## src/rtl/uop_sequencer_pkg.sv

```systemverilog
// Shared widths and encodings for the micro-op sequencer slice.
// Bundle entries are packed as {k, count, uop_2, uop_1, uop_0}.
package uop_sequencer_pkg;

  localparam int UOP_W_DEF = 20;
  localparam int K_W_DEF   = 16;
  localparam int CNT_W     = 2;

  localparam logic [UOP_W_DEF-1:0] NOP_UOP = '0;

  function automatic int entry_width(input int uop_w, input int k_w);
    return 3 * uop_w + k_w + CNT_W;
  endfunction

endpackage

```

## src/rtl/uop_bundle_fifo.sv

```systemverilog
// Generic DEPTH-entry FIFO with occupancy and synchronous flush.
// The caller only pushes when not full and only pops when not empty.
module uop_bundle_fifo #(
  parameter int W     = 8,
  parameter int DEPTH = 2
) (
  input  logic                     clk,
  input  logic                     a_rst,
  input  logic                     flush,
  input  logic                     push,
  input  logic                     pop,
  input  logic [W-1:0]             wr_data,
  output logic [W-1:0]             rd_data,
  output logic [$clog2(DEPTH):0]   occupancy
);

  localparam int PTR_W = $clog2(DEPTH);
  localparam int OCC_W = PTR_W + 1;

  logic [W-1:0]     mem [DEPTH];
  logic [PTR_W-1:0] wr_ptr;
  logic [PTR_W-1:0] rd_ptr;

  // Storage is deliberately left unreset; occupancy guards every read.
  always_ff @(posedge clk) begin
    if (push) mem[wr_ptr] <= wr_data;
  end

  always_ff @(posedge clk or negedge a_rst) begin
    if (!a_rst) begin
      wr_ptr    <= '0;
      rd_ptr    <= '0;
      occupancy <= '0;
    end else if (flush) begin
      wr_ptr    <= '0;
      rd_ptr    <= '0;
      occupancy <= '0;
    end else begin
      if (push) wr_ptr <= wr_ptr + PTR_W'(1);
      if (pop)  rd_ptr <= rd_ptr + PTR_W'(1);
      case ({push, pop})
        2'b10:   occupancy <= occupancy + OCC_W'(1);
        2'b01:   occupancy <= occupancy - OCC_W'(1);
        default: occupancy <= occupancy;
      endcase
    end
  end

  assign rd_data = mem[rd_ptr];

endmodule

```

## src/rtl/uop_sequencer.sv

```systemverilog
// Buffers decoded bundles from the front end and issues one uop per cycle
// to execute; a PC redirect (flush) discards all buffered work.
module uop_sequencer
  import uop_sequencer_pkg::*;
#(
  parameter int UOP_W = UOP_W_DEF,
  parameter int K_W   = K_W_DEF,
  parameter int DEPTH = 2
) (
  input  logic                   clk,
  input  logic                   a_rst,
  input  logic [UOP_W-1:0]       fe_uop_0,
  input  logic [UOP_W-1:0]       fe_uop_1,
  input  logic [UOP_W-1:0]       fe_uop_2,
  input  logic [CNT_W-1:0]       fe_uop_count,
  input  logic [K_W-1:0]         fe_k,
  input  logic                   fe_feed_ack,
  output logic                   fe_feed_req,
  input  logic                   flush,
  input  logic                   ex_ready,
  output logic                   ex_uop_valid,
  output logic [UOP_W-1:0]       ex_uop,
  output logic [K_W-1:0]         ex_k,
  output logic                   ex_last,
  output logic [$clog2(DEPTH):0] occupancy
);

  localparam int E_W   = entry_width(UOP_W, K_W);
  localparam int OCC_W = $clog2(DEPTH) + 1;

  logic [E_W-1:0]   wr_data;
  logic [E_W-1:0]   rd_data;
  logic [UOP_W-1:0] head_uop_0;
  logic [UOP_W-1:0] head_uop_1;
  logic [UOP_W-1:0] head_uop_2;
  logic [CNT_W-1:0] head_count;
  logic [K_W-1:0]   head_k;
  logic [CNT_W-1:0] idx;
  logic             head_last;
  logic             push;
  logic             wr_en;
  logic             fire;
  logic             pop;

  assign wr_data = {fe_k, fe_uop_count, fe_uop_2, fe_uop_1, fe_uop_0};

  assign head_uop_0 = rd_data[UOP_W-1:0];
  assign head_uop_1 = rd_data[2*UOP_W-1:UOP_W];
  assign head_uop_2 = rd_data[3*UOP_W-1:2*UOP_W];
  assign head_count = rd_data[3*UOP_W+CNT_W-1:3*UOP_W];
  assign head_k     = rd_data[E_W-1:3*UOP_W+CNT_W];

  // Request comes from registered occupancy only: a pop this cycle does not reopen it.
  assign fe_feed_req  = (occupancy != OCC_W'(DEPTH));
  assign ex_uop_valid = (occupancy != '0);

  // Empty bundles are acknowledged but never stored.
  assign push  = fe_feed_req & fe_feed_ack & ~flush;
  assign wr_en = push & (fe_uop_count != '0);

  assign head_last = (idx == head_count - CNT_W'(1));
  assign fire      = ex_uop_valid & ex_ready & ~flush;
  assign pop       = fire & head_last;

  uop_bundle_fifo #(
    .W     (E_W),
    .DEPTH (DEPTH)
  ) u_fifo (
    .clk       (clk),
    .a_rst     (a_rst),
    .flush     (flush),
    .push      (wr_en),
    .pop       (pop),
    .wr_data   (wr_data),
    .rd_data   (rd_data),
    .occupancy (occupancy)
  );

  always_ff @(posedge clk or negedge a_rst) begin
    if (!a_rst) begin
      idx <= '0;
    end else if (flush) begin
      idx <= '0;
    end else if (fire) begin
      idx <= head_last ? '0 : idx + CNT_W'(1);
    end
  end

  always_comb begin
    ex_uop  = '0;
    ex_k    = '0;
    ex_last = 1'b0;
    if (ex_uop_valid) begin
      case (idx)
        2'd0:    ex_uop = head_uop_0;
        2'd1:    ex_uop = head_uop_1;
        default: ex_uop = head_uop_2;
      endcase
      ex_k    = head_k;
      ex_last = head_last;
    end
  end

endmodule

```

## config.mk

```make
export PLATFORM = ihp-sg13g2
export DESIGN_NAME = uop_sequencer
export DESIGN_NICKNAME = d
export VERILOG_FILES = /design/src/rtl/uop_sequencer_pkg.sv /design/src/rtl/uop_bundle_fifo.sv /design/src/rtl/uop_sequencer.sv
export SDC_FILE = /design/constraint.sdc
export NUM_CORES = 1
export LEC_CHECK = 0
export BUFFER_PORTS_ARGS = -buffer_cell sg13g2_buf_2
export CAP_MARGIN = 40
export CELL_PAD_IN_SITES_DETAIL_PLACEMENT = 2
export CELL_PAD_IN_SITES_GLOBAL_PLACEMENT = 2
export CORE_MARGIN = 35
export CORE_UTILIZATION = 46
export CTS_BUF_LIST = sg13g2_buf_8
export DETAILED_ROUTE_END_ITERATION = 6
export PLACE_DENSITY = 0.95
export SLEW_MARGIN = 25
export SYNTH_ARGS = -nofsm -noshare
export SYNTH_HDL_FRONTEND = slang
export SYNTH_SLANG_ARGS = --single-unit
```

## constraint.sdc

```tcl
create_clock -name clk -period 1.98 [get_ports clk]
set_clock_uncertainty 0.1 [all_clocks]
set_input_delay 0.198 -clock clk [delete_from_list [all_inputs] [get_ports clk]]
set_output_delay 0.198 -clock clk [all_outputs]
set_load 0.02 [all_outputs]
```

# == Word-level counts from Yosys, hierarchy flattened ==
# Memory sizes are Yosys's and may differ from the RTL's.
# Cells that the tools add are included.
# word_totals
regBits,6
ram_bits,156
inputBits,83
out_inout_bits,41
wordCells,45
memories,1
# op_classes
n_addsub,6
eq_ne,5
muxes,15
bitwise,7
reduce_logical,7
# memory_table
name,depth,word_bits,read_ports,rd_clocked_by_memory_dff,write_ports,line_no,source
u_fifo.mem,2,78,1,0,1,uop_bundle_fifo.sv:20,logic [W-1:0] mem [DEPTH];
# ops
operator,count
case mux 20 bit (2 select lines),1
two-way mux 20 bit,1
two-way mux 16 bit,1
nonzero test 2 bit,5
two-way mux 2 bit,4
two-way mux 1 bit,7
AND 1 bit,6
"adder 2 x 1 -> 2 bit, second input constant",2
"== test 2 x 1 -> 1 bit, second input constant",2
case mux 2 bit (2 select lines),1
"subtractor 2 x 1 -> 2 bit, second input constant",2
nonzero test 3 bit,1
"adder 1 bit, second input constant",2
== test 2 bit,1
"== test 2 bit, second input constant",1
logical NOT 2 bit,1
"inequality test 2 bit, second input constant",1
inverter 1 bit,1

# == Depth between registers and ports, before layout ==
# Gate-level depths: netlist of run 1.
# logic_depth
word_depth,7
depth_mapped,9

# == Modules after synthesis ==
# A second synthesis of run 1 with hierarchy kept.
# hier_totals
cells_unflattened,571
hier_area_um2,14355.5
# by_module_without_submodules
module,n_inst,cells_each,area_per_inst_um2,seq_area_each_um2
uop_bundle_fifo,1,438,12853.2,7838.2
uop_sequencer,1,133,1502.3,98.0

# == Least setup slack after synthesis of run 1 ==
# No wires, ideal clock.
# synth_path
path_type,register -> register
startpoint,register u_fifo.occupancy[0]
endpoint,memory u_fifo.mem[0][32] (netlist bit)
arrival_time_ps,1215
slack_ps,543
path_stages_with_launch,10
path_buffers,5
synth_period_minus_slack_ps,1437
path_cell_list,dfrbpq_1 > buf_8 > nand2b_2 > and4_1 > buf_8 > nor2b_2 > buf_8 > buf_16 > buf_16 > mux2_1
# synth_via
elab_chain_cells,6
# synth_lines
item,line_no,source
"start, declared",uop_bundle_fifo.sv:14,output logic [$clog2(DEPTH):0] occupancy
"start signal, assigned",uop_bundle_fifo.sv:42,2'b10: occupancy <= occupancy + OCC_W'(1);
"start signal, assigned",uop_bundle_fifo.sv:43,2'b01: occupancy <= occupancy - OCC_W'(1);
"start signal, assigned",uop_bundle_fifo.sv:44,default: occupancy <= occupancy;
inequality test 2 bit,uop_sequencer.sv:54,assign fe_feed_req = (occupancy != OCC_W'(DEPTH));
via fe_feed_req,uop_sequencer.sv:18,"output logic fe_feed_req,"
AND 1 bit (2 in a row),uop_sequencer.sv:58,assign push = fe_feed_req & fe_feed_ack & ~flush;
AND 1 bit,uop_sequencer.sv:59,assign wr_en = push & (fe_uop_count != '0);
two-way mux 1 bit,uop_bundle_fifo.sv:26,if (push) mem[wr_ptr] <= wr_data;
two-way mux 1 bit (not written as such),uop_bundle_fifo.sv:26,
"end, declared",uop_bundle_fifo.sv:20,
# The timed path passes the listed nets, and every way through them passes these cells.

# == Final worst setup path of run 1 ==
# layout_path
startpoint,register u_fifo.rd_ptr
endpoint,output ex_uop[8]
# layout_via
elab_chain_cells,3
# layout_lines
item,line_no,source
"start, declared",uop_bundle_fifo.sv:22,logic [PTR_W-1:0] rd_ptr;
"start signal, assigned",uop_bundle_fifo.sv:40,if (pop) rd_ptr <= rd_ptr + PTR_W'(1);
memory (2 x 78 bit),n/a,
case mux 20 bit (2 select lines),uop_sequencer.sv:94,case (idx)
two-way mux 20 bit,uop_sequencer.sv:93,if (ex_uop_valid) begin
"end, declared",uop_sequencer.sv:22,"output logic [UOP_W-1:0] ex_uop,"
# Every way passes these cells.

==> results.cfg, run 1 <==
[timing]
hold_ws_ps = 23.7
fin_crit_sh_pct = 91.0
worstMarginPinSlew_ps = 327
setup_viol = 0
hold_viol_final = 0
drv_fanout = 1
report.final.slew_viol_count = 0
min_period_ps = 1800
max_freq_mhz = 555
setup_tns_ps = 0
rsz0062_at_grt = false
slew_headroom_pct = 86.9

[power_and_ir_drop]
powerDensity_nw_per_um2 = 569
total_power_mw = 10.5
ir_worst_vdd_uv = 14900
p_leak_nw = 845

[placement]
hpwl_um = 24500
port_buffers = 123
dpl_cell_area_sq_um = 16000
gp_congestion = 0.538

[hold_path]
hold_class = primary input to register
hp-start = fe_k[14]

[clock_tree]
cts_sinks = 162
cts_setup_buffers = 0
clk_transition_reported_paths_ps = 30
htree_levels = 5
tritoncts = built
clockRootBuffer = buf_8
clockBufferDepth = 3
numCtsBuffers = 49
clock_latency_ps = 310

[final_layout]
antennaDiodeCount = 0
fin_area_sq_um = 18500
final_nets = 1044
syn_to_final_growth_pct = 31.9
drive_gt1_share_pct = 21.3
final_common_cell = mux2_1
fill_cells = 1517
final_cell_mix = mux2_1 (180), dfrbpq_1 (160), tiehi (156)

[synth]
synth_cell_types = 33
synth_warnings = 1
synth_seq_area_share_pct = 56.7
synthesis.area_sq_um = 14000
synth_seq_cells = 162
ys_top_cells_by_area = dfrbpq_1 (57%), mux2_1 (23%), mux4_1 (5.4%), buf_8 (2.4%), nand2b_1 (1.4%)
synth_cells = 545
yosys.area.top_type = dfrbpq_1
syn_avg_cell_area_sq_um = 25.7
synth_top_area_share_pct = 56.7

[worst_setup_path]
startpoint = u_fifo.rd_ptr
cp.required_ps = 1680
crit_arrival_ps = 1500
start_kind = register
crit_path_end_kind = output port
r2r-start = u_fifo.occupancy[0]
path_class = register to output port
crit_fanout = 8

[routing]
metal4_length_um = 572
vias = 5737
route.detailed.drc = 0
ant_nets = 0
finalWirelength_um = 39600
drt_iter0_markers = 284
viasPerCell = 5.97
firstDrtPassIters = 6
wire_per_inst_um = 41.2
drt-metal2-wl_um = 23900
wl_metal3_um = 15100

[run_status]
status = complete, but fails checks
failed_checks = fanout limit

[global_route]
grt_pass1_wl_um = 55800
track_usage_pct = 8.59
overflow = 0
grt_pass1_vias = 6439
grt_max_degree = 17
antenna_found_initial = 0

[floorplanning]
start_util_pct = 47.2
io_pins = 124
rows = 45
taps = 0
die_x_um = 244
dieArea_sq_um = 59700
die_y_um = 244
coreArea_sq_um = 29600

[job]
maxCapViolations = 0
[synthesized netlist by cell type]
master,count
mux2_1,180
dfrbpq_1,162
nand2_1,24
nand2b_1,21
mux4_1,20
a21oi_1,19
and2_1,16
buf_8,14
buf_1,13
nor2_1,11
nand3_1,10
mux2_2,9
o21ai_1,8
buf_4,7
buf_2,5
inv_1,3
nand3b_1,3
a21o_1,2
and4_1,2
buf_16,2
nor3_1,2
a22oi_1,1
inv_2,1
nand2_2,1
nand2b_2,1
nor2_2,1
nor2b_1,1
nor2b_2,1
or2_2,1
or3_1,1
tiehi,1
xnor2_1,1
xor2_1,1
[report_power, final]
group / internal, mW / switching (mW)
logic: 0.917 / 0.634
registers: 5.63 / 0.410
clock network: 1.82 / 1.10
total: 8.37 / 2.14
[layer usage]
metal	track usage, %	vias up	share of wire, %
Metal5	0	-	0
Metal4	0.175	0	1.4
Metal1	-	2771	-
Metal2	23.6	2873	60
Metal3	11.8	93	38
[registers in the layout (all words and copies together), names as in the netlist]
register          cells
idx                   2
u_fifo.rd_ptr         1
u_fifo.mem          156
u_fifo.occupancy      2
u_fifo.wr_ptr         1
[cell families (layout without fill, tap and decap cells)]
group,count (synthesis),in the layout,synth area share [%]
muxes,209,209,30.1
DFF,162,162,56.7
and+or+nand+nor,96,96,6.05
buffers and inverters,45,306,4.90
AOI/OAI and AO/OA,30,30,2.01
xor gates and xnor gates,2,2,0.207
other,1,156,0.0519
[final cells by class]
cell class | instances | area, sq um | share of cell area (%)
clock buffer | 49 | 1160 | 6.26
clock inverter | 2 | 10.9 | 0.0590
inverter | 4 | 23.6 | 0.128
multi-input combinational | 337 | 5370 | 29.1
sequential | 162 | 7940 | 43.0
tie | 156 | 1130 | 6.13
timing repair buffer | 251 | 2830 | 15.3
[through the flow]
step / worst slack, ps / cells / utilization (%)
6_report: 177 / 961 / 62.3
4_1_cts: 53.6 / 951 / 61.7
2_1_floorplan: 543 / 700 / -
5_1_grt: 67.9 / 961 / 62.3
3_5_place_dp: 227 / 834 / 54.1
3_3_place_gp: 299 / 834 / 54.1
[critical path: stages (launching register included)]
cell,delay [ps]
dfrbpq_2,250
buf_4,170
buf_2,170
buf_8,140
mux4_1,240
and2_1,100
buf_2,110
[timing repair]
item	CTS	global route
gates resized for setup	0	2
endpoints found under the setup margin	0	10
hold buffers	66	10
hold endpoints to repair	117	14
[worst paths after layout]
| kind | endpoint | slack, ps | cells after the start |
|---|---|---|---|
| max | ex_uop[8] | 180 | 6 |
| min | u_fifo.mem[1][76] | 20 | 2 |
| max reg2reg | u_fifo.mem[0][44] | 190 | 5 |
| min reg2reg | u_fifo.mem[0][23] | 220 | 1 |
| max in group asynchronous | idx[0] | 1320 | 2 |
| min in group asynchronous | u_fifo.rd_ptr | 440 | 2 |
Power figures use the tool's default switching activity.
==> run 2, diff against run 1 <==
--- a/config.mk
+++ b/config.mk
@@ -13,8 +13,7 @@
 export CORE_UTILIZATION = 46
 export CTS_BUF_LIST = sg13g2_buf_8
 export DETAILED_ROUTE_END_ITERATION = 6
-export PLACE_DENSITY = 0.95
-export SLEW_MARGIN = 25
+export PLACE_DENSITY_LB_ADDON = 0.1
 export SYNTH_ARGS = -nofsm -noshare
 export SYNTH_HDL_FRONTEND = slang
 export SYNTH_SLANG_ARGS = --single-unit
==> results.cfg, run 2 (synthesis gave the netlist of run 1 again) <==
[run_status]
status = complete, but fails checks
failed_checks = fanout limit

[final_layout]
final_common_cell = mux2_1
largest_reg_flops = 156
layoutNonFillerInstCount = 968
syn_to_final_growth_pct = 32.1
fill_cells = 1559
regMostFlops = u_fifo.mem
antennaDiodeCount = 0
register_area_sq_um = 7940
reg.largest.list = u_fifo.mem: 156 flops, idx: 2 flops, u_fifo.occupancy: 2 flops
final_nets = 1051
final_cell_mix = mux2_1 (180), dfrbpq_1 (160), tiehi (156)
drive_gt1_share_pct = 21.2
multi_input_area_sq_um = 5370

[timing]
hold_ws_ps = 25.6
setup_viol = 0
slew_headroom_pct = 87.1
min_period_ps = 1840
max_freq_mhz = 544
rsz0062_at_grt = false
hold_viol_final = 0
setup_tns_ps = 0
fin_crit_sh_pct = 92.9
report.final.slew_viol_count = 0
worstMarginPinSlew_ps = 323
drv_fanout = 1

[worst_setup_path]
crit_path_end = ex_uop[4]
path_class = register to output port
crit_path_end_kind = output port
crit_fanout = 8
r2r_slack_ps = 260
crit_arrival_ps = 1540
path_depth = 6
r2r-start = u_fifo.occupancy[0]
crit_chain = buf_8 > buf_2 > mux2_1 > mux4_1 > and2_1 > buf_2
r2r_cells = 6
startpoint = idx[0]
slowest_stage = mux4_1
path_delay_family = multiplexers
cp.required_ps = 1680
start_kind = register
cpPeakStageDelay_ps = 270
path_buf_inv = 3
worstReg2RegEnd = u_fifo.mem[0][0]
path_common_cell = buf_2

[clock_tree]
clock_latency_ps = 300
cts_setup_buffers = 0
tritoncts = built
clockBufferDepth = 3
clockRootBuffer = buf_8
clk_transition_reported_paths_ps = 30
htree_levels = 5
cts_sinks = 162
numCtsBuffers = 49

[routing]
finalWirelength_um = 35300
viasPerCell = 5.63
vias = 5446
wire_per_inst_um = 36.5
route.detailed.drc = 0
firstDrtPassIters = 4
ant_nets = 0
drt_iter0_markers = 259

[floorplanning]
dieArea_sq_um = 59700
die_y_um = 244
coreArea_sq_um = 29600
io_pins = 124
start_util_pct = 47.2
taps = 0
rows = 45
die_x_um = 244

[power_and_ir_drop]
powerDensity_nw_per_um2 = 560
p_leak_nw = 832
ir_worst_vdd_uv = 8350

[placement]
gp_congestion = 0.534
hpwl_um = 24000
dp.cells = 841
port_buffers = 123

[global_route]
track_usage_pct = 7.86
grt_max_degree = 17
grt_pass1_wl_um = 51600
grt_pass1_vias = 6360
antenna_found_initial = 0
overflow = 0

[job]
maxCapViolations = 0

[hold_path]
hold_class = primary input to register
run 2: changes by cell type in the layout (fill, tap and decap cells not counted):
| cell | delta |
|---|---|
| buf_4 | -3 |
| buf_1 | +7 |
| buf_2 | +3 |
run 2: final cells by class:
| cell class | instances | area share (%) |
|---|---|---|
| tie cells | 156 | 6.12 |
| flip-flops and latches | 162 | 42.9 |
| repair buffers | 258 | 15.5 |
| inverters | 4 | 0.128 |
| clock inverters | 2 | 0.0589 |
| clock buffers | 49 | 6.25 |
| multi-input cells | 337 | 29.0 |
run 2: metal layers:
metal | GRT usage [%] | wire, um | vias up
Metal5 | 0 | 0 | -
Metal4 | 0.131 | 492 | 0
Metal3 | 11.1 | 13900 | 55
Metal2 | 21.3 | 20900 | 2608
Metal1 | - | - | 2783
run 2: through the flow:
| step | worst slack (ps) | total power [mW] | area (sq um) | util [%] |
|---|---|---|---|---|
| after floorplan | 543 | 6.91 | 15100 | - |
| after CTS | 34.6 | 10.3 | 18500 | 62.3 |
| after global placement | 366 | 7.25 | 16100 | 54.2 |
| after global routing | 56.1 | 10.7 | 18500 | 62.4 |
| after detailed placement | 259 | 7.36 | 16100 | 54.2 |
| final | 141 | 10.4 | 18500 | 62.4 |
run 2: power by group:
group	total, mW	internal (mW)	switching [mW]
Clock	2.84	1.81	1.02
Sequential	6.01	5.63	0.377
Combinational	1.50	0.918	0.587
Total	10.4	8.37	1.99
run 2: how the worst min path moves through the flow:
| stage | cells past startpoint | start | slack (ps) | end |
|---|---|---|---|---|
| floorplan | 0 | a_rst | 200 | idx[0] |
| global placement | 1 | u_fifo.mem[1][17] | 210 | u_fifo.mem[1][17] |
| detailed placement | 1 | u_fifo.mem[0][13] | 210 | u_fifo.mem[0][13] |
| CTS | 2 | fe_uop_0[8] | 2 | u_fifo.mem[1][8] |
| global route | 2 | fe_uop_0[17] | 2 | u_fifo.mem[1][17] |
| finish | 2 | fe_uop_0[17] | 30 | u_fifo.mem[1][17] |
run 2: timing repair:
item | in CTS | in global routing
gates resized for setup | 1 | 4
endpoints found under the hold margin | 139 | 2
setup endpoints to repair | 1 | 6
cloned | 0 | 0
pin swaps | 0 | 0
hold buffers | 74 | 2
==> run 3, diff against run 2 <==
--- a/config.mk
+++ b/config.mk
@@ -5,15 +5,16 @@
 export SDC_FILE = /design/constraint.sdc
 export NUM_CORES = 1
 export LEC_CHECK = 0
-export BUFFER_PORTS_ARGS = -buffer_cell sg13g2_buf_2
+export BUFFER_PORTS_ARGS = -buffer_cell sg13g2_buf_4
 export CAP_MARGIN = 40
 export CELL_PAD_IN_SITES_DETAIL_PLACEMENT = 2
 export CELL_PAD_IN_SITES_GLOBAL_PLACEMENT = 2
 export CORE_MARGIN = 35
-export CORE_UTILIZATION = 46
+export CORE_UTILIZATION = 39
 export CTS_BUF_LIST = sg13g2_buf_8
 export DETAILED_ROUTE_END_ITERATION = 6
 export PLACE_DENSITY_LB_ADDON = 0.1
 export SYNTH_ARGS = -nofsm -noshare
 export SYNTH_HDL_FRONTEND = slang
 export SYNTH_SLANG_ARGS = --single-unit
+export TNS_END_PERCENT = 5
==> constraint.sdc (replaced) <==
create_clock -name clk -period 1.6 [get_ports clk]
set_clock_uncertainty 0.1 [all_clocks]
set_input_delay 0.16 -clock clk [delete_from_list [all_inputs] [get_ports clk]]
set_output_delay 0.16 -clock clk [all_outputs]
set_load 0.02 [all_outputs]
==> results.cfg, run 3 (synthesis gave the netlist of run 1 again) <==
[run_status]
status = complete, but fails checks
failed_checks = fanout limit

[worst_setup_path]
r2r_cells = 6
start_kind = primary input
crit_path_end = u_fifo.mem[0][65]
path_class = primary input to register
worstReg2RegEnd = u_fifo.mem[0][65]
startpoint = fe_uop_count[0]
r2r-start = u_fifo.occupancy[1]
crit_fanout = 7
crit_arrival_ps = 1620
slowest_stage = dlygate4sd3_1
r2r_slack_ps = 170
cpPeakStageDelay_ps = 360
crit_path_end_kind = register
cp.required_ps = 1690
crit_chain = dlygate4sd3_1 > buf_4 > or2_2 > and4_1 > nor2b_2 > buf_8 > buf_1 > mux2_1

[timing]
setup_viol = 0
min_period_ps = 1540
hold_viol_final = 0
report.final.slew_viol_count = 0
worstMarginPinSlew_ps = 245
fin_crit_sh_pct = 96.1
max_freq_mhz = 650
setup_tns_ps = 0
drv_fanout = 1
setup_slack_ps = 62.3
hold_ws_ps = 128
slew_headroom_pct = 90.2
rsz0062_at_grt = true

[placement]
port_buffers = 123
hpwl_um = 24100
gp_congestion = 0.528
post-place-ws_ps = 127

[final_layout]
final_common_cell = mux2_1
final_cell_mix = mux2_1 (179), dfrbpq_1 (159), tiehi (156)
utilization_pct = 55.5
drive_gt1_share_pct = 23.9
regMostFlops = u_fifo.mem
fill_cells = 1918
syn_to_final_growth_pct = 39.0
final_nets = 1059
largest_reg_flops = 156
antennaDiodeCount = 0
reg.largest.list = u_fifo.mem: 156 flops, idx: 2 flops, u_fifo.occupancy: 2 flops

[routing]
ant_nets = 0
drt_iter0_markers = 146
viasPerCell = 5.38
wire_per_inst_um = 32.3
vias = 5251
finalWirelength_um = 31500
route.detailed.drc = 0
firstDrtPassIters = 4

[clock_tree]
tritoncts = built
cts_sinks = 162
numCtsBuffers = 49
clockRootBuffer = buf_8
htree_levels = 5
clock_latency_ps = 310
clk_transition_reported_paths_ps = 30
clockBufferDepth = 3

[floorplanning]
die_x_um = 259
die_y_um = 259
taps = 0
coreArea_sq_um = 35000
start_util_pct = 40.0
io_pins = 124
dieArea_sq_um = 67300
rows = 49

[power_and_ir_drop]
p_leak_nw = 1130
powerDensity_nw_per_um2 = 657
ir_worst_vdd_uv = 8470

[global_route]
grt_pass1_wl_um = 47800
grt_max_degree = 17
overflow = 0
antenna_found_initial = 0
grt_pass1_vias = 6292
track_usage_pct = 6.20

[hold_path]
hold_class = primary input to register

[job]
maxCapViolations = 0
run 3: metrics by stage:
step,cells,power [mW],cell area [sq um]
2_1_floorplan,700,8.55,15100
3_3_place_gp,842,9.10,16800
3_5_place_dp,842,9.20,16800
4_1_cts,973,12.8,19300
5_1_grt,976,13.3,19500
6_report,976,12.8,19500
run 3: layout make-up:
class | instances | area, sq um | area share (%)
sequential | 162 | 7940 | 40.8
inverter | 4 | 23.6 | 0.121
clock buffer | 49 | 1160 | 5.94
clock inverter | 2 | 10.9 | 0.0560
tie | 156 | 1130 | 5.82
timing repair buffer | 266 | 3810 | 19.6
multi-input combinational | 337 | 5370 | 27.6
run 3: what timing repair did:
| action | in CTS | in global routing |
|---|---|---|
| pin swaps | 0 | 1 |
| endpoints found under the setup margin | 31 | 31 |
| hold buffers | 80 | 0 |
| resized for setup | 21 | 21 |
| hold endpoints to repair | 165 | 0 |
| setup buffers | 0 | 3 |
| cloned | 0 | 0 |
run 3: power breakdown:
group	internal, mW	switching (mW)
logic	1.26	0.678
clock network	2.24	1.22
registers	6.97	0.410
total	10.5	2.31
run 3: worst min-delay path by stage:
| stage | from | slack [ps] | cells past startpoint | endpoint |
|---|---|---|---|---|
| final | ex_ready | 130 | 4 | idx[0] |
| after global routing | ex_ready | 130 | 4 | idx[0] |
| after CTS | ex_ready | 100 | 4 | idx[0] |
| after detailed placement | u_fifo.mem[1][39] | 210 | 1 | u_fifo.mem[1][39] |
| after global placement | u_fifo.mem[0][14] | 210 | 1 | u_fifo.mem[0][14] |
| after floorplan | a_rst | 160 | 0 | idx[0] |
run 3: routing by layer:
layer / share of wire [%] / wire (um) / up-vias / track usage, %
Metal1: - / - / 2810 / -
Metal2: 55 / 17200 / 2434 / 15.0
Metal3: 45 / 14200 / 7 / 10.3
Metal4: 0.13 / 41 / 0 / 0
Metal5: 0 / 0 / - / 0
run 3: worst max-delay path, delay by kind of cell:
family	cells	cell delay, ps
and+or+nand+nor	3	480
buffers and inverters	4	780
muxes	1	210
